This run uses the IHP SG13G2 PDK with a modified .lib file. The gates' delay, capacitance and power values were changed, so the results differ from those of the original IHP SG13G2. The other PDK files (.lef, .gds, wire RC) are unchanged.

<file path="src/rtl/serial_adder_pkg.sv">
`default_nettype none
// ============================================================================
//  Module      : serial_adder_pkg
//  Description : Shared types and limits for the bit-serial adder/subtractor.
//                - state_t : FSM state encoding (IDLE, RUN, DONE)
//                - c_WIDTH_MIN / c_WIDTH_MAX : legal operand width range
//  Revision    : 1.0 - initial release
// ============================================================================
package serial_adder_pkg;

    typedef enum logic [1:0] {
        IDLE = 2'd0,
        RUN  = 2'd1,
        DONE = 2'd2
    } state_t;

    localparam int c_WIDTH_MIN = 2;
    localparam int c_WIDTH_MAX = 64;

endpackage : serial_adder_pkg
`default_nettype wire

</file>
<file path="src/rtl/halfadder.sv">
`default_nettype none
// ============================================================================
//  Module      : halfadder
//  Description : 1-bit half adder.
//  Ports       : a, b  - input bits
//                s     - sum bit (a ^ b)
//                c     - carry bit (a & b)
//  Revision    : 1.0 - initial release
// ============================================================================
module halfadder (
    input  logic a,
    input  logic b,
    output logic s,
    output logic c
);

    assign s = a ^ b;
    assign c = a & b;

endmodule : halfadder
`default_nettype wire

</file>
<file path="src/rtl/serial_adder_full_adder.sv">
`default_nettype none
// ============================================================================
//  Module      : full_adder
//  Description : 1-bit full adder built from two half adders and an OR gate.
//                This cell is the only arithmetic in the serial adder.
//  Ports       : a, b  - operand bits
//                ci    - carry in
//                s     - sum bit
//                co    - carry out
//  Revision    : 1.0 - initial release
// ============================================================================
module full_adder (
    input  logic a,
    input  logic b,
    input  logic ci,
    output logic s,
    output logic co
);

    logic w_s0;
    logic w_c0;
    logic w_c1;

    halfadder u_ha0 (
        .a (a),
        .b (b),
        .s (w_s0),
        .c (w_c0)
    );

    halfadder u_ha1 (
        .a (w_s0),
        .b (ci),
        .s (s),
        .c (w_c1)
    );

    // The two half-adder carries can never both be 1, so OR is sufficient.
    assign co = w_c0 | w_c1;

endmodule : full_adder
`default_nettype wire

</file>
<file path="src/rtl/serial_adder.sv">
`default_nettype none
// ============================================================================
//  Module      : serial_adder
//  Description : Bit-serial WIDTH-bit adder/subtractor. One bit per clock,
//                LSB first, through a single full-adder cell. Start/done
//                handshake, WIDTH clocks of latency.
//  Ports       : clk      - clock, rising edge
//                rst_n    - synchronous active-low reset
//                start    - request operation (sampled in IDLE only)
//                sub      - 0: a+b, 1: a-b (sampled with start)
//                a, b     - operands (captured on accepted start)
//                busy     - operation in progress
//                done     - one-cycle pulse with a new result
//                sum      - result, held until next completion
//                carry    - carry out of MSB (sub: 1 = no borrow)
//                overflow - two's-complement signed overflow
//  Revision    : 1.0 - initial release
// ============================================================================
module serial_adder #(
    parameter int WIDTH = 8
) (
    input  logic             clk,
    input  logic             rst_n,
    input  logic             start,
    input  logic             sub,
    input  logic [WIDTH-1:0] a,
    input  logic [WIDTH-1:0] b,
    output logic             busy,
    output logic             done,
    output logic [WIDTH-1:0] sum,
    output logic             carry,
    output logic             overflow
);

    import serial_adder_pkg::*;

    localparam int                 c_CNT_W       = $clog2(WIDTH);
    localparam logic [c_CNT_W-1:0] c_CNT_LAST    = c_CNT_W'(WIDTH - 1);
    // Edge on which the cell produces the carry that feeds the MSB.
    localparam logic [c_CNT_W-1:0] c_CNT_MSB_CIN = c_CNT_W'(WIDTH - 2);

    if (WIDTH < c_WIDTH_MIN || WIDTH > c_WIDTH_MAX) begin : g_width_illegal
        $error("serial_adder: WIDTH must be between 2 and 64");
    end

    state_t             r_state;
    state_t             w_state_next;
    logic [WIDTH-1:0]   r_a;
    logic [WIDTH-1:0]   r_b;
    logic [WIDTH-1:0]   r_res;
    logic [c_CNT_W-1:0] r_cnt;
    logic               r_c;
    logic               r_msb_cin;
    logic               r_busy;
    logic               r_done;
    logic [WIDTH-1:0]   r_sum;
    logic               r_carry;
    logic               r_overflow;

    logic               w_fa_s;
    logic               w_fa_co;
    logic [WIDTH-1:0]   w_res_next;
    logic               w_last;

    full_adder u_fa (
        .a  (r_a[0]),
        .b  (r_b[0]),
        .ci (r_c),
        .s  (w_fa_s),
        .co (w_fa_co)
    );

    // Result bits enter at the MSB so that after WIDTH shifts bit 0 sits at
    // position 0.
    assign w_res_next = {w_fa_s, r_res[WIDTH-1:1]};
    assign w_last     = (r_cnt == c_CNT_LAST);

    always_comb begin
        w_state_next = r_state;
        case (r_state)
            IDLE:    if (start)  w_state_next = RUN;
            RUN:     if (w_last) w_state_next = DONE;
            DONE:                w_state_next = IDLE;
            default:             w_state_next = IDLE;
        endcase
    end

    always_ff @(posedge clk) begin
        if (!rst_n) begin
            r_state    <= IDLE;
            r_a        <= '0;
            r_b        <= '0;
            r_res      <= '0;
            r_cnt      <= '0;
            r_c        <= 1'b0;
            r_msb_cin  <= 1'b0;
            r_busy     <= 1'b0;
            r_done     <= 1'b0;
            r_sum      <= '0;
            r_carry    <= 1'b0;
            r_overflow <= 1'b0;
        end else begin
            r_state <= w_state_next;
            // Status flags follow the next state so they are valid in the
            // same cycle as the state they describe.
            r_busy  <= (w_state_next == RUN);
            r_done  <= (w_state_next == DONE);

            case (r_state)
                IDLE: begin
                    if (start) begin
                        r_a   <= a;
                        // Subtraction is a + ~b + 1; the +1 rides in on the
                        // initial carry.
                        r_b   <= sub ? ~b : b;
                        r_c   <= sub;
                        r_cnt <= '0;
                    end
                end
                RUN: begin
                    r_res <= w_res_next;
                    r_a   <= r_a >> 1;
                    r_b   <= r_b >> 1;
                    r_c   <= w_fa_co;
                    if (r_cnt == c_CNT_MSB_CIN) begin
                        r_msb_cin <= w_fa_co;
                    end
                    if (w_last) begin
                        r_sum      <= w_res_next;
                        r_carry    <= w_fa_co;
                        r_overflow <= r_msb_cin ^ w_fa_co;
                    end else begin
                        r_cnt <= r_cnt + c_CNT_W'(1);
                    end
                end
                default: ;
            endcase
        end
    end

    assign busy     = r_busy;
    assign done     = r_done;
    assign sum      = r_sum;
    assign carry    = r_carry;
    assign overflow = r_overflow;

endmodule : serial_adder
`default_nettype wire

</file>
<file path="config.mk">
export PLATFORM = ihp-sg13g2
export DESIGN_NAME = serial_adder
export DESIGN_NICKNAME = d
export VERILOG_FILES = /design/src/rtl/serial_adder_pkg.sv /design/src/rtl/halfadder.sv /design/src/rtl/serial_adder_full_adder.sv /design/src/rtl/serial_adder.sv
export SDC_FILE = /design/constraint.sdc
export NUM_CORES = 1
export LEC_CHECK = 0
export BUFFER_PORTS_ARGS = -buffer_cell sg13g2_buf_4
export CELL_PAD_IN_SITES_DETAIL_PLACEMENT = 0
export CELL_PAD_IN_SITES_GLOBAL_PLACEMENT = 1
export CORE_MARGIN = 17
export CORE_UTILIZATION = 48
export CTS_CLUSTER_SIZE = 8
export DETAILED_ROUTE_END_ITERATION = 16
export GPL_ROUTABILITY_DRIVEN = 1
export LIB_FILES = /design/modified/sg13g2_stdcell_typ_1p20V_25C.lib
export PLACE_DENSITY = 0.91
export SETUP_SLACK_MARGIN = 0.1
export SYNTH_ARGS = -nofsm -noshare
export SYNTH_HDL_FRONTEND = slang
export SYNTH_SLANG_ARGS = --single-unit
</file>
<file path="constraint.sdc">
create_clock -name clk -period 1.6 [get_ports clk]
set_clock_uncertainty 0.15 [all_clocks]
set_input_delay 0.32 -clock clk [delete_from_list [all_inputs] [get_ports clk]]
set_output_delay 0.32 -clock clk [all_outputs]
set_load 0.02 [all_outputs]
</file>
<file path="ihp-sg13g2_excerpts/config.mk">
# Excerpt of ihp-sg13g2/config.mk
# The design's config.mk overrides what is set with ?=.
export DONT_USE_CELLS += \
sg13g2_lgcp_1 \
sg13g2_sighold \
sg13g2_slgcp_1 \
sg13g2_dfrbp_2
export IO_PLACER_V ?= Metal2
export IO_PLACER_H ?= Metal3
export CORE_MARGIN ?= 17.5
export PLACE_DENSITY ?= 0.65
export MIN_ROUTING_LAYER    ?= Metal2
export MAX_ROUTING_LAYER    ?= Metal5
</file>
<file path="ihp-sg13g2_excerpts/tech.lef">
# Excerpt of ihp-sg13g2/lef/sg13g2_tech.lef
LAYER Metal2
  TYPE ROUTING ;
  DIRECTION VERTICAL ;
  PITCH 0.48 ;
  WIDTH 0.20 ;
END Metal2
LAYER Metal3
  TYPE ROUTING ;
  DIRECTION HORIZONTAL ;
  PITCH 0.42 ;
  WIDTH 0.20 ;
END Metal3
LAYER Metal4
  TYPE ROUTING ;
  DIRECTION VERTICAL ;
  PITCH 0.48 ;
  WIDTH 0.20 ;
END Metal4
LAYER Metal5
  TYPE ROUTING ;
  DIRECTION HORIZONTAL ;
  PITCH 0.42 ;
  WIDTH 0.20 ;
END Metal5
# Excerpt of ihp-sg13g2/lef/sg13g2_stdcell.lef
SITE CoreSite
  CLASS CORE ;
  SIZE 0.48 BY 3.78 ;
END CoreSite
</file>
<file path="ihp-sg13g2_excerpts/setRC.tcl">
# Excerpt of ihp-sg13g2/setRC.tcl
# Resistance in kohm and capacitance in pF, per um of wire. Final timing uses extracted values instead.
set_layer_rc -layer Metal2 -resistance 2.53519E-03 -capacitance 1.69121E-04
set_layer_rc -layer Metal3 -resistance 1.54329E-03 -capacitance 1.82832E-04
set_layer_rc -layer Metal4 -resistance 6.31424E-04 -capacitance 1.66454E-04
set_layer_rc -layer Metal5 -resistance 6.84051E-04 -capacitance 8.57431E-05
set_wire_rc -signal -resistance 2.07259E-03 -capacitance 1.73072E-04
set_wire_rc -clock -resistance 2.48603E-03 -capacitance 1.44812E-04
</file>
<file path="ihp-sg13g2_excerpts/modified/cells.lib">
/* Modified .lib (not the original IHP SG13G2 values) */
/* Excerpt of the modified library that the flow read. It holds, for a selection of cell families,
   the type with the most instances after synthesis (run 1). It also covers part of the worst setup
   path after layout (run 1). Delay tables are given for some arcs of that path, cut to the rows and
   columns near its slews and loads. Where several tables fit an arc's edges, the slowest sets its
   delay; tables that set no delay on this path are left out. Further tables are examples, with
   their first few index points only. Other cells, attributes and tables are omitted. */
/* /design/modified/sg13g2_stdcell_typ_1p20V_25C.lib (modified) */
library (sg13g2_stdcell_typ_1p20V_25C) {
  delay_model : table_lookup;
  capacitive_load_unit (1,pf);
  leakage_power_unit : "1pW";
  time_unit : "1ns";
  voltage_unit : "1V";
  nom_voltage : 1.2;
  power_lut_template (POWER_7x7ds1) {
    variable_1 : input_transition_time;
    variable_2 : total_output_net_capacitance;
  }
  lu_table_template (TIMING_DELAY_7x7ds1) {
    variable_1 : input_net_transition;
    variable_2 : total_output_net_capacitance;
  }
  power_lut_template (passive_POWER_7x1ds1) {
    variable_1 : input_transition_time;
  }
  cell (sg13g2_a21oi_1) {
    area : 9.072;
    cell_leakage_power : 132.793;
    pin (Y) {
      direction : "output";
      function : "!((A1*A2)+B1)";
      timing () {
        related_pin : "A1";
        timing_sense : negative_unate;
        timing_type : combinational;
        cell_rise (TIMING_DELAY_7x7ds1) {
          index_1 ("0.0186, 0.0966");
          index_2 ("0.001, 0.0234");
          values ( \
            "0.0516012, 0.196573", \
            "0.0799126, 0.232278" \
          );
        }
      }
      internal_power () {
        related_pin : "B1";
        rise_power (POWER_7x7ds1) {
          index_1 ("0.0186, 0.0966, 0.174");
          index_2 ("0.001, 0.0234, 0.039");
          values ( \
            "0.0029985, 0.00359676, 0.00354158", \
            "0.00291902, 0.00326401, 0.00332823", \
            "0.00312493, 0.00316166, 0.00324122" \
          );
        }
      }
    }
    pin (A1) {
      direction : "input";
      capacitance : 0.00364684;
      rise_capacitance : 0.00361296;
      fall_capacitance : 0.00368072;
    }
    pin (A2) {
      direction : "input";
      capacitance : 0.00368988;
      rise_capacitance : 0.00374594;
      fall_capacitance : 0.00363382;
    }
    pin (B1) {
      direction : "input";
      capacitance : 0.00348273;
      rise_capacitance : 0.00356805;
      fall_capacitance : 0.00339743;
    }
  }
  cell (sg13g2_and2_1) {
    area : 9.072;
    cell_leakage_power : 108.712;
    pin (X) {
      direction : "output";
      function : "(A*B)";
      timing () {
        related_pin : "A";
        timing_sense : positive_unate;
        timing_type : combinational;
        cell_rise (TIMING_DELAY_7x7ds1) {
          index_1 ("0.0186, 0.0966, 0.174");
          index_2 ("0.001, 0.0234");
          values ( \
            "0.051712, 0.105364", \
            "0.07682, 0.131231", \
            "0.0932966, 0.148352" \
          );
        }
      }
    }
    pin (A) {
      direction : "input";
      capacitance : 0.00254256;
      rise_capacitance : 0.00254437;
      fall_capacitance : 0.00254074;
    }
    pin (B) {
      direction : "input";
      capacitance : 0.00253612;
      rise_capacitance : 0.0025895;
      fall_capacitance : 0.00248274;
    }
  }
  cell (sg13g2_buf_1) {
    area : 7.2576;
    pin (X) {
      direction : "output";
      function : "A";
      timing () {
        related_pin : "A";
        timing_sense : positive_unate;
        timing_type : combinational;
        cell_rise (TIMING_DELAY_7x7ds1) {
          index_1 ("0.3294, 0.6408, 1.263");
          index_2 ("0.001, 0.0234");
          values ( \
            "0.123604, 0.188515", \
            "0.160012, 0.231577", \
            "0.209028, 0.29311" \
          );
        }
      }
    }
    pin (A) {
      direction : "input";
      capacitance : 0.00323665;
      rise_capacitance : 0.0032786;
      fall_capacitance : 0.00319469;
    }
  }
  cell (sg13g2_buf_2) {
    area : 9.072;
    cell_leakage_power : 147.051;
    pin (X) {
      direction : "output";
      function : "A";
    }
    pin (A) {
      direction : "input";
      capacitance : 0.00374554;
      rise_capacitance : 0.00380809;
      fall_capacitance : 0.00368299;
    }
  }
  cell (sg13g2_dfrbpq_1) {
    area : 48.9888;
    cell_leakage_power : 372.677;
    pin (Q) {
      direction : "output";
      function : "IQ";
      timing () {
        related_pin : "CLK";
        timing_sense : non_unate;
        timing_type : rising_edge;
        cell_fall (TIMING_DELAY_7x7ds1) {
          index_1 ("0.0186, 0.0966, 0.174");
          index_2 ("0.001, 0.0234, 0.039");
          values ( \
            "0.114171, 0.154747, 0.180361", \
            "0.142002, 0.182671, 0.208386", \
            "0.160711, 0.201359, 0.227046" \
          );
        }
      }
    }
    pin (CLK) {
      direction : "input";
      capacitance : 0.00423761;
      rise_capacitance : 0.00454311;
      fall_capacitance : 0.0038812;
      internal_power () {
        rise_power (passive_POWER_7x1ds1) {
          index_1 ("0.0186, 0.0966, 0.174");
          values ( \
            "0.0150236, 0.0144983, 0.0145342" \
          );
        }
      }
    }
    pin (D) {
      direction : "input";
      capacitance : 0.00217202;
      rise_capacitance : 0.00215658;
      fall_capacitance : 0.00218747;
    }
    pin (RESET_B) {
      direction : "input";
      capacitance : 0.00778259;
      rise_capacitance : 0.00779778;
      fall_capacitance : 0.00776992;
    }
    ff (IQ,IQN) {
      clear : "RESET_B'";
      clocked_on : "CLK";
      next_state : "D";
    }
  }
  cell (sg13g2_inv_1) {
    area : 5.4432;
    cell_leakage_power : 68.6735;
    pin (Y) {
      direction : "output";
      function : "!(A)";
      timing () {
        related_pin : "A";
        timing_sense : negative_unate;
        timing_type : combinational;
        cell_rise (TIMING_DELAY_7x7ds1) {
          index_1 ("0.0186, 0.0966");
          index_2 ("0.001, 0.0234, 0.039");
          values ( \
            "0.0255002, 0.105272, 0.15889", \
            "0.0493934, 0.15795, 0.213704" \
          );
        }
      }
    }
    pin (A) {
      direction : "input";
      capacitance : 0.00335492;
      rise_capacitance : 0.00341546;
      fall_capacitance : 0.00329438;
    }
  }
  cell (sg13g2_mux2_1) {
    area : 18.144;
    cell_leakage_power : 165.047;
    pin (X) {
      direction : "output";
      function : "(!S*A0)+(S*A1)";
      timing () {
        related_pin : "A0";
        timing_sense : positive_unate;
        timing_type : combinational;
        cell_rise (TIMING_DELAY_7x7ds1) {
          index_1 ("0.0186, 0.0966, 0.174");
          index_2 ("0.001, 0.0234, 0.039");
          values ( \
            "0.0956479, 0.181146, 0.234887", \
            "0.138643, 0.224544, 0.278402", \
            "0.167901, 0.254883, 0.308914" \
          );
        }
      }
    }
    pin (A0) {
      direction : "input";
      capacitance : 0.00336447;
      rise_capacitance : 0.00341584;
      fall_capacitance : 0.00331308;
    }
    pin (A1) {
      direction : "input";
      capacitance : 0.00349038;
      rise_capacitance : 0.00354155;
      fall_capacitance : 0.00343921;
    }
    pin (S) {
      direction : "input";
      capacitance : 0.00611088;
      rise_capacitance : 0.00616687;
      fall_capacitance : 0.00605488;
    }
  }
  cell (sg13g2_nand2b_1) {
    area : 9.072;
    cell_leakage_power : 129.904;
    pin (Y) {
      direction : "output";
      function : "!(!A_N*B)";
    }
    pin (A_N) {
      direction : "input";
      capacitance : 0.00289241;
      rise_capacitance : 0.00293101;
      fall_capacitance : 0.00285382;
    }
    pin (B) {
      direction : "input";
      capacitance : 0.00390273;
      rise_capacitance : 0.00405539;
      fall_capacitance : 0.00375008;
    }
  }
  cell (sg13g2_nand3_1) {
    area : 9.072;
    pin (Y) {
      direction : "output";
      function : "!(A*B*C)";
      timing () {
        related_pin : "C";
        timing_sense : negative_unate;
        timing_type : combinational;
        cell_fall (TIMING_DELAY_7x7ds1) {
          index_1 ("0.0186, 0.0966, 0.174");
          index_2 ("0.001, 0.0234");
          values ( \
            "0.0394343, 0.132834", \
            "0.0571961, 0.154396", \
            "0.0689234, 0.172626" \
          );
        }
      }
    }
    pin (A) {
      direction : "input";
      capacitance : 0.0037149;
      rise_capacitance : 0.0037613;
      fall_capacitance : 0.0036685;
    }
    pin (B) {
      direction : "input";
      capacitance : 0.00388224;
      rise_capacitance : 0.00401823;
      fall_capacitance : 0.00374625;
    }
    pin (C) {
      direction : "input";
      capacitance : 0.00384313;
      rise_capacitance : 0.00399932;
      fall_capacitance : 0.00368694;
    }
  }
  cell (sg13g2_nor2_1) {
    area : 7.2576;
    cell_leakage_power : 93.7036;
    pin (Y) {
      direction : "output";
      function : "!(A+B)";
      timing () {
        related_pin : "A";
        timing_sense : negative_unate;
        timing_type : combinational;
        cell_rise (TIMING_DELAY_7x7ds1) {
          index_1 ("0.0186, 0.0966");
          index_2 ("0.001, 0.0234");
          values ( \
            "0.049918, 0.205771", \
            "0.0780766, 0.242808" \
          );
        }
      }
    }
    pin (A) {
      direction : "input";
      capacitance : 0.00453061;
      rise_capacitance : 0.00448815;
      fall_capacitance : 0.00457308;
    }
    pin (B) {
      direction : "input";
      capacitance : 0.0043494;
      rise_capacitance : 0.00445923;
      fall_capacitance : 0.00423956;
    }
  }
  cell (sg13g2_o21ai_1) {
    area : 9.072;
    cell_leakage_power : 167.165;
    pin (Y) {
      direction : "output";
      function : "!((A1+A2)*B1)";
      timing () {
        related_pin : "A1";
        timing_sense : negative_unate;
        timing_type : combinational;
        cell_rise (TIMING_DELAY_7x7ds1) {
          index_1 ("0.0186, 0.0966");
          index_2 ("0.0234, 0.039, 0.0648");
          values ( \
            "0.212446, 0.314435, 0.482617", \
            "0.24323, 0.345488, 0.513908" \
          );
        }
      }
      timing () {
        related_pin : "B1";
        timing_sense : negative_unate;
        timing_type : combinational;
        when : "(!A1 * A2)";
        cell_rise (TIMING_DELAY_7x7ds1) {
          index_1 ("0.0186, 0.0966");
          index_2 ("0.001, 0.0234");
          values ( \
            "0.0249007, 0.0986698", \
            "0.0474924, 0.139893" \
          );
        }
      }
      internal_power () {
        related_pin : "B1";
        rise_power (POWER_7x7ds1) {
          index_1 ("0.0186, 0.0966");
          index_2 ("0.001, 0.0234, 0.039");
          values ( \
            "0.00124282, 0.0016197, 0.00161411", \
            "0.00113027, 0.00144649, 0.00147509" \
          );
        }
      }
    }
    pin (A1) {
      direction : "input";
      capacitance : 0.00472017;
      rise_capacitance : 0.00484985;
      fall_capacitance : 0.00459049;
    }
    pin (A2) {
      direction : "input";
      capacitance : 0.00467684;
      rise_capacitance : 0.00493856;
      fall_capacitance : 0.00441512;
    }
    pin (B1) {
      direction : "input";
      capacitance : 0.00449348;
      rise_capacitance : 0.00461947;
      fall_capacitance : 0.0043675;
    }
  }
  cell (sg13g2_tiehi) {
    area : 7.2576;
    cell_leakage_power : 66.776;
    pin (L_HI) {
      direction : "output";
      function : "1";
    }
  }
  cell (sg13g2_xor2_1) {
    area : 14.5152;
    cell_leakage_power : 234.718;
    pin (X) {
      direction : "output";
      function : "(A^B)";
      timing () {
        related_pin : "A";
        timing_sense : non_unate;
        timing_type : combinational;
        cell_rise (TIMING_DELAY_7x7ds1) {
          index_1 ("0.0186, 0.0966");
          index_2 ("0.001, 0.0234");
          values ( \
            "0.0575517, 0.186854", \
            "0.0855928, 0.219292" \
          );
        }
      }
    }
    pin (A) {
      direction : "input";
      capacitance : 0.00654961;
      rise_capacitance : 0.00662756;
      fall_capacitance : 0.00647164;
    }
    pin (B) {
      direction : "input";
      capacitance : 0.0058546;
      rise_capacitance : 0.00594712;
      fall_capacitance : 0.00576207;
    }
  }
}
</file>
Results with the modified .lib:
; ---- Cells and area after synthesis (run 1), for the excerpt's cell types
[synth_cells_by_type]
columns = cell_type, count, area_um2
row1 = dfrbpq_1, 40, 1959.6
row2 = a21oi_1, 29, 263.1
row3 = o21ai_1, 25, 226.8
row4 = nand2b_1, 24, 217.7
row5 = xor2_1, 7, 101.6
row6 = nand3_1, 6, 54.4
row7 = nor2_1, 6, 43.5
row8 = and2_1, 5, 45.4
row9 = buf_2, 5, 45.4
row10 = buf_1, 5, 36.3
row11 = inv_1, 3, 16.3
row12 = mux2_1, 1, 18.1
row13 = tiehi, 1, 7.3
row14 = other types (13), 47, 487.7
row15 = all cells, 204, 3523.2

; ---- Worst setup path after layout (run 1), arc by arc
; With extracted wires. A load is pins plus wire; the timer also models wire resistance, so a delay can differ from the table's value at that load.
[layout_path_start]
path_kind = register to register
launch_clock_arrival_ns = 0.2252
[layout_arcs]
columns = cell_type, pins, edges, input_wire_delay_ns, in_slew_ns, fanout, output_load_pF, cell_delay_ns
row1 = dfrbpq_1, CLK->Q, rise->fall, 0.0000, 0.0423, 7, 0.0384, 0.1876
row2 = buf_2, A->X, fall->fall, 0.0004, 0.0908, 8, 0.0435, 0.1419
row3 = o21ai_1, A1->Y, fall->rise, 0.0004, 0.0741, 8, 0.0472, 0.3898
row4 = buf_1, A->X, rise->rise, 0.0006, 0.4581, 3, 0.0158, 0.1832
row5 = nand3_1, C->Y, rise->fall, 0.0001, 0.0746, 1, 0.0058, 0.0729
row6 = o21ai_1, B1->Y, fall->rise, 0.0000, 0.0592, 1, 0.0048, 0.0510
[layout_path_end]
arrival_ns = 1.2531
required_ns = 1.5776
path_slack_ns = 0.3245

Results with the modified .lib:
==> results.yml, run 1 <==
outcome:
  status: "finished clean"
route:
  top_layer_used: "Metal4"
  dr.pass1.iters: 4
  finalWirelength_um: 5600
  post-route-drc-count: 0
  via_per_inst: 5.29
  postRouteAntennaNets: 0
  vias: 1518
  drt_iter0_markers: 54
  wl_metal2_um: 3120
  routed-wl-metal3_um: 2430
  routed-wl-metal4_um: 52
  avgRoutedWirePerCell_um: 19.5
critical_path:
  crit_path_frequent_cell: "o21ai_1"
  critical_path.top_delay_family: "compound AO/OA/AOI/OAI gates"
  worstSetupPathType: "flip-flop to flip-flop"
  reg2reg_to: "r_b[5]"
  critPathBufInv: 2
  reg2reg_slack_ns: 0.32
  crit_required_ns: 1.58
  max_stage_delay_ns: 0.39
  crit_path_end_kind: "flip-flop"
  slowest_stage: "o21ai_1"
  r2r_start: "busy"
  critPathMaxFanout: 8
  path_cells: "buf_2 -> o21ai_1 -> buf_1 -> nand3_1 -> o21ai_1"
  critPathArrivalTime_ns: 1.25
  worstRegToRegCells: 5
  cp-start-kind: "flip-flop"
  crit_cells: 5
sta:
  finalHoldViolCount: 0
  drv_slew: 0
  setup_tns_ns: 0
  slew_headroom: 0.817
  period_share: 0.797
  worstMarginPinSlew_ns: 0.458
  fin_crit_ns: 1.28
  drv_fanout: 0
  finalSetupViolCount: 0
  fmax_ghz: 0.784
  rsz0062_at_grt: "false"
synthesis:
  synth_area_um2: 3520
  yosysWarnings: 1
  synthCells: 204
  synth_top_area_frac: 0.556
  ys_ff_latch: 40
  synthDistinctLibCells: 26
  yosysTopAreaCell: "dfrbpq_1"
  synth_area_leaders: "dfrbpq_1 56%, a21oi_1 7.5%, o21ai_1 6.4%, nand2b_1 6.2%, nand2_1 3.7%"
  yosysSeqAreaShare: 0.556
  syn_area_per_cell_um2: 17.3
global_route:
  grt_usage: 0.0605
  grt_max_degree: 9
  antenna_found_initial: 0
  grt_pass1_vias: 1615
  grt_pass1_wl_um: 9530
  grt-ovfl-total: 0
hold_path:
  whs_path_depth: 2
  hold_end: "r_b[1]"
  hp-start: "r_b[1]"
  hold_path.class: "flip-flop to flip-flop"
floorplanning:
  die_w_um: 120
  taps: 0
  io_pins: 32
  die_y_um: 120
  initial_core_util: 0.499
  rows: 22
  die-area_um2: 14300
  coreArea_um2: 7070
layout:
  final_cell_mix: "40 x dfrbpq_1, 40 x tiehi, 40 x buf_4, 29 x a21oi_1, 25 x o21ai_1"
  layout.nets: 309
  n_antenna_cell: 0
  area_delta_synth_final_pct: 24.0
  drive_above_1_share: 0.164
  final_cells: 287
placed_design:
  hpwl_um: 4360
  gp_congestion: 0.455
  dp.cells: 278
  io_buffers: 31
cts:
  clk_pin_slew_ns: 0.04
  cts-hold-fix-buffers: 0
  clock_latency_ns: 0.23
  cts_made_buffers: 9
  cts_tree: "done"
  postCtsSetupBuffers: 0
  cts_htree_levels: 3
  clockRootBuffer: "buf_4"
  ctsResizeCount: 0
  clk_path_buf_depth: 2
  cts.sinks: 40
power_and_ir_drop:
  p_leak_nw: 203
  pwr_density_cell_nw_per_um2: 605
  peakVddDrop_mv: 5.51
job:
  cap_violations: 0
stage by stage:
stage	power [mW]	cell area [µm²]	hold slack (ns)	worst slack, ns	util
final	2.64	4370	0.0779	0.324	0.618
after global routing	2.72	4370	0.0507	0.202	0.618
after CTS	2.66	4370	0.0689	0.334	0.618
after detailed placement	2.12	4240	0.0700	0.304	0.600
after global placement	2.12	4240	0.0669	0.326	0.600
after floorplan	2.06	3810	0.0598	0.550	-
layer usage:
metal,global-route usage,vias to the layer above
Metal1,-,854
Metal2,0.153,654
Metal3,0.0958,10
Metal4,0,0
Metal5,0,-
flip-flops by register name, indices dropped and copies added, names as in the netlist:
name / count
busy: 1
carry: 1
overflow: 1
r_a: 8
r_b: 8
r_c: 1
r_cnt: 3
r_msb_cin: 1
r_res: 7
r_state: 1
sum: 8
worst register-to-register path, stage delays in order, from the launching register on:
cell	delay [ns]
dfrbpq_1	0.19
buf_2	0.14
o21ai_1	0.39
buf_1	0.18
nand3_1	0.07
o21ai_1	0.05
how the worst max path moves through the flow:
stage	startpoint	slack (ns)	end
after floorplan	busy	0.55	r_msb_cin
after global placement	start	0.33	r_b[3]
after detailed placement	start	0.30	r_b[5]
after CTS	busy	0.33	r_b[5]
after global routing	busy	0.20	r_b[5]
final	busy	0.32	r_b[5]
power by group:
group / switching (mW) / total [mW] / internal (mW)
clock: 0.275 / 0.547 / 0.271
combinational: 0.0989 / 0.179 / 0.0803
sequential: 0.0200 / 1.92 / 1.90
cell usage after synthesis, drive strengths merged:
cell,number
buf,13
nand4,2
nor2,9
nand2,18
and3,1
xor2,7
a22oi,10
dfrbpq,40
nand3,6
inv,4
nor3,1
nand2b,24
o21ai,25
xnor2,4
tiehi,1
mux2,1
nor2b,3
a21oi,30
and2,5
final cells by class:
class / instances / area, µm²
Inverter: 4 / 23.6
Fill cell: 385 / 2700
Sequential cell: 40 / 1960
Clock buffer: 9 / 131
Tie cell: 40 / 290
Timing Repair Buffer: 48 / 575
Multi-Input combinational cell: 146 / 1390
cells by family (layout without fill, tap and decap cells):
group / Yosys count / count (layout) / share of synthesized area
other: 1 / 40 / 0.00206
muxes: 1 / 1 / 0.00515
xor gates and xnor gates: 11 / 11 / 0.0453
DFF: 40 / 40 / 0.556
AOI/OAI and AO/OA: 65 / 65 / 0.174
buffers and inverters: 17 / 61 / 0.0474
and+or+nand+nor: 69 / 69 / 0.170
Note: power is estimated with default switching activity, not from simulation.
==> run 2: changes to the inputs <==
CORE_UTILIZATION = 45   (was 48)
PLACE_DENSITY = 0.86   (was 0.91)
clock period = 1.3 ns   (was 1.6 ns; I/O delays follow)
Results with the modified .lib:
==> results.yml, run 2 (synthesis results as in run 1) <==
cts:
  clock_latency_ns: 0.23
  clockRootBuffer: "buf_4"
  cts_made_buffers: 9
  cts.sinks: 40
  clk_pin_slew_ns: 0.05
  clk_path_buf_depth: 2
  cts_htree_levels: 3
  cts_tree: "done"
sta:
  drv_fanout: 0
  finalSetupViolCount: 0
  fin_crit_ns: 1.11
  worst_slack_ns: 0.195
  setup_tns_ns: 0
  finalHoldViolCount: 0
  drv_slew: 0
  worstMarginPinSlew_ns: 0.325
  slew_headroom: 0.870
  period_share: 0.850
  fmax_ghz: 0.905
  rsz0062_at_grt: "true"
layout:
  n_antenna_cell: 0
  final_cell_mix: "41 x buf_4, 40 x dfrbpq_1, 40 x tiehi, 29 x a21oi_1, 25 x o21ai_1"
  drive_above_1_share: 0.176
  final_common_cell: "buf_4"
  fillers: 405
  area_delta_synth_final_pct: 25.2
  layout.nets: 311
global_route:
  top_usage_layer: "Metal2"
  grt_max_degree: 9
  globalRoutemetal2Util: 0.139
  grt-ovfl-total: 0
  grt_usage: 0.0543
  grt_pass1_wl_um: 9210
  grt_pass1_vias: 1565
  use_metal4: 0
  gr-usage-metal3: 0.0853
  antenna_found_initial: 0
hold_path:
  hold_path.class: "input port to flip-flop"
critical_path:
  crit_required_ns: 1.28
  critPathArrivalTime_ns: 1.08
  worstSetupPathType: "flip-flop to flip-flop"
  reg2reg_slack_ns: 0.19
  cp-start-kind: "flip-flop"
  crit_path_end_kind: "flip-flop"
  critPathMaxFanout: 6
placed_design:
  gp_congestion: 0.457
  hpwl_um: 4370
  dp_slack_ns: 0.135
  io_buffers: 31
route:
  via_per_inst: 5.24
  vias: 1513
  drt_iter0_markers: 37
  dr.pass1.iters: 4
  post-route-drc-count: 0
  finalWirelength_um: 5730
  avgRoutedWirePerCell_um: 19.8
  postRouteAntennaNets: 0
job:
  cap_violations: 0
power_and_ir_drop:
  finalPower_mw: 3.27
  pwr_density_cell_nw_per_um2: 742
  p_leak_nw: 217
  peakVddDrop_mv: 5.78
floorplanning:
  initial_core_util: 0.482
  io_pins: 32
  die-area_um2: 15000
  rows: 22
  coreArea_um2: 7300
  die_y_um: 122
  taps: 0
  die_w_um: 122
outcome:
  status: "finished clean"
run 2: cell types whose count changed in the layout (fill, tap and decap cells not counted):
cell	previous run	this run
buf_1	16	14
buf_8	0	1
buf_4	40	41
buf_2	1	3
run 2: final timing paths:
kind | to | cells past startpoint | startpoint
hold / removal | busy | 2 | rst_n
setup / recovery | r_b[5] | 4 | busy
hold reg to reg | r_b[2] | 2 | r_b[2]
setup reg to reg | r_b[5] | 4 | busy
run 2: timing repair:
item                                    CTS  global route
endpoints found under the setup margin    0             3
gates resized for setup                   0             2
hold buffers                              0             0
setup buffers                             0             0
run 2: worst max-delay path, cell delays in order (launching register included):
cell	delay, ns
dfrbpq_1	0.16
buf_1	0.13
nor2b_1	0.30
a22oi_1	0.14
o21ai_1	0.12
run 2: power by group:
group	switching [mW]	internal [mW]
Sequential	0.0238	2.34
Combinational	0.124	0.105
Clock	0.348	0.335
Total	0.496	2.78
run 2: cell type report:
cell class                 instances  area, µm²  area share
timing repair buffer              50        617       0.140
inverter                           4       23.6     0.00535
multi-input combinational        146       1390       0.315
tie                               40        290      0.0658
clock buffer                       9        131      0.0296
sequential                        40       1960       0.444
run 2: layer usage:
metal   vias to the layer above  wire [µm]  share of wire
Metal3                        6       2480           0.43
Metal4                        0         24         0.0042
Metal1                      855          -              -
Metal2                      652       3220           0.56
Metal5                        -          0              0
run 2: per-stage QoR:
step	area [µm²]	instances	utilization	hold WS (ns)
global route	4410	289	0.604	0.0287
CTS	4400	289	0.603	0.0386
detailed placement	4270	280	0.585	0.0721
finish	4410	289	0.604	0.0415
floorplan	3810	243	-	0.0598
global placement	4270	280	0.585	0.0698
==> run 3: changes to the inputs <==
clock period = 1.2 ns   (was 1.3 ns; I/O delays follow)
Results with the modified .lib:
==> results.yml, run 3 (synthesis results as in run 1) <==
cts:
  cts_htree_levels: 3
  clk_path_buf_depth: 2
  clockRootBuffer: "buf_4"
  clk_pin_slew_ns: 0.05
  cts.sinks: 40
  cts_tree: "done"
  cts-hold-fix-buffers: 0
  clock_latency_ns: 0.23
  cts_made_buffers: 9
floorplanning:
  coreArea_um2: 7300
  die-area_um2: 15000
  rows: 22
  initial_core_util: 0.482
  die_y_um: 122
  die_w_um: 122
  taps: 0
  io_pins: 32
layout:
  final_core_util: 0.610
  final_common_cell: "buf_4"
  n_antenna_cell: 0
  multi_input_comb_area_um2: 1390
  layout.nets: 315
  final_cells: 293
  area_delta_synth_final_pct: 26.5
  fillers: 408
  drive_above_1_share: 0.201
  final_cell_mix: "42 x buf_4, 40 x tiehi, 39 x dfrbpq_1, 29 x a21oi_1, 25 x o21ai_1"
  final_area_um2: 4460
  seqCellArea_um2: 1960
critical_path:
  slowest_stage: "dfrbpq_2"
  crit_required_ns: 1.18
  crit_path_end_kind: "flip-flop"
  critical_path.top_delay_family: "simple AND/OR/NAND/NOR gates"
  cp-start-kind: "flip-flop"
  worstSetupPathType: "flip-flop to flip-flop"
  r2r_start: "busy"
  critPathArrivalTime_ns: 1.00
  max_stage_delay_ns: 0.18
  worstRegToRegCells: 5
  path_cells: "nor2b_2 -> and3_2 -> buf_4 -> nand2_1 -> a21oi_1"
  reg2reg_slack_ns: 0.17
  critPathBufInv: 1
  reg2reg_to: "sum[2]"
  critPathMaxFanout: 8
placed_design:
  gp_congestion: 0.455
  io_buffers: 31
  dp.cells: 280
  dp_slack_ns: 0.0787
  placed_cell_area_um2: 4280
  hpwl_um: 4250
route:
  postRouteAntennaNets: 0
  drt_iter0_markers: 70
  dr.pass1.iters: 4
  via_per_inst: 5.19
  finalWirelength_um: 5620
  vias: 1521
  post-route-drc-count: 0
  avgRoutedWirePerCell_um: 19.2
sta:
  fin_crit_ns: 1.03
  finalHoldViolCount: 0
  finalSetupViolCount: 0
  worst_slack_ns: 0.171
  period_share: 0.858
  drv_fanout: 0
  worstMarginPinSlew_ns: 0.243
  rsz0062_at_grt: "false"
  drv_slew: 0
  fmax_ghz: 0.972
  setup_tns_ns: 0
  worst_hold_slack_ns: 0.0372
  slew_headroom: 0.903
global_route:
  grt_usage: 0.0552
  antenna_found_initial: 0
  grt_pass1_vias: 1603
  grt_max_degree: 9
  grt-ovfl-total: 0
  grt_pass1_wl_um: 9350
power_and_ir_drop:
  p_clk_frac: 0.207
  finalPower_mw: 3.55
  pwr-share-comb: 0.072
  peakVddDrop_mv: 5.25
  p_switching_mw: 0.535
  swShare: 0.151
  pwr-share-seq: 0.720
  p_int_mw: 3.01
  p_leak_nw: 213
  pwr_density_cell_nw_per_um2: 796
job:
  cap_violations: 0
hold_path:
  whs_path_depth: 3
  hp-start: "rst_n"
  hold_path.class: "input port to flip-flop"
  hold_end: "r_b[3]"
outcome:
  status: "finished clean"
==> run 3: cell count changes in the layout (fill, tap and decap cells not counted) <==
| cell | previous run | this run |
|---|---|---|
| and3_2 | 0 | 1 |
| buf_4 | 41 | 42 |
| buf_1 | 14 | 12 |
| dfrbpq_1 | 40 | 39 |
| and3_1 | 1 | 0 |
| buf_2 | 3 | 8 |
| dfrbpq_2 | 0 | 1 |
==> run 3: power by group through the flow <==
stage	sequential [mW]	clock, mW	combinational (mW)
after global routing	2.56	0.814	0.281
after detailed placement	2.59	0	0.244
after CTS	2.56	0.760	0.245
final	2.56	0.736	0.256
after global placement	2.59	0	0.243
after floorplan	2.58	0	0.171
==> run 3: cell type report <==
type | count | share of cell area
Multi-Input combinational cell | 146 | 0.312
Sequential cell | 40 | 0.440
Tie cell | 40 | 0.0651
Clock buffer | 9 | 0.0293
Timing Repair Buffer | 54 | 0.149
Inverter | 4 | 0.00529
==> run 3: tightest hold or removal path, stage by stage <==
cell,delay [ns]
buf_4,0.08
nand3_1,0.04
o21ai_1,0.04
==> run 3: how the worst max path moves through the flow <==
stage / start / to / slack (ns) / cells past startpoint
final: busy / sum[2] / 0.17 / 5
after global routing: busy / sum[3] / 0.1 / 5
after CTS: busy / r_msb_cin / 0.13 / 5
after detailed placement: busy / r_msb_cin / 0.08 / 5
after global placement: busy / r_cnt[1] / 0.12 / 6
after floorplan: busy / r_msb_cin / 0.15 / 5
==> run 3: timing repair <==
item | in CTS | in global routing
pin swaps | 0 | 1
setup buffers | 0 | 4
hold endpoints to repair | 0 | 0
setup endpoints to repair | 9 | 8
gates resized for setup | 1 | 5
==> run 3: per-layer routing <==
metal / track usage / wire [µm] / up-vias
Metal4: 0 / 93 / 0
Metal1: - / - / 868
Metal5: 0 / 0 / -
Metal3: 0.0848 / 2410 / 19
Metal2: 0.144 / 3120 / 634
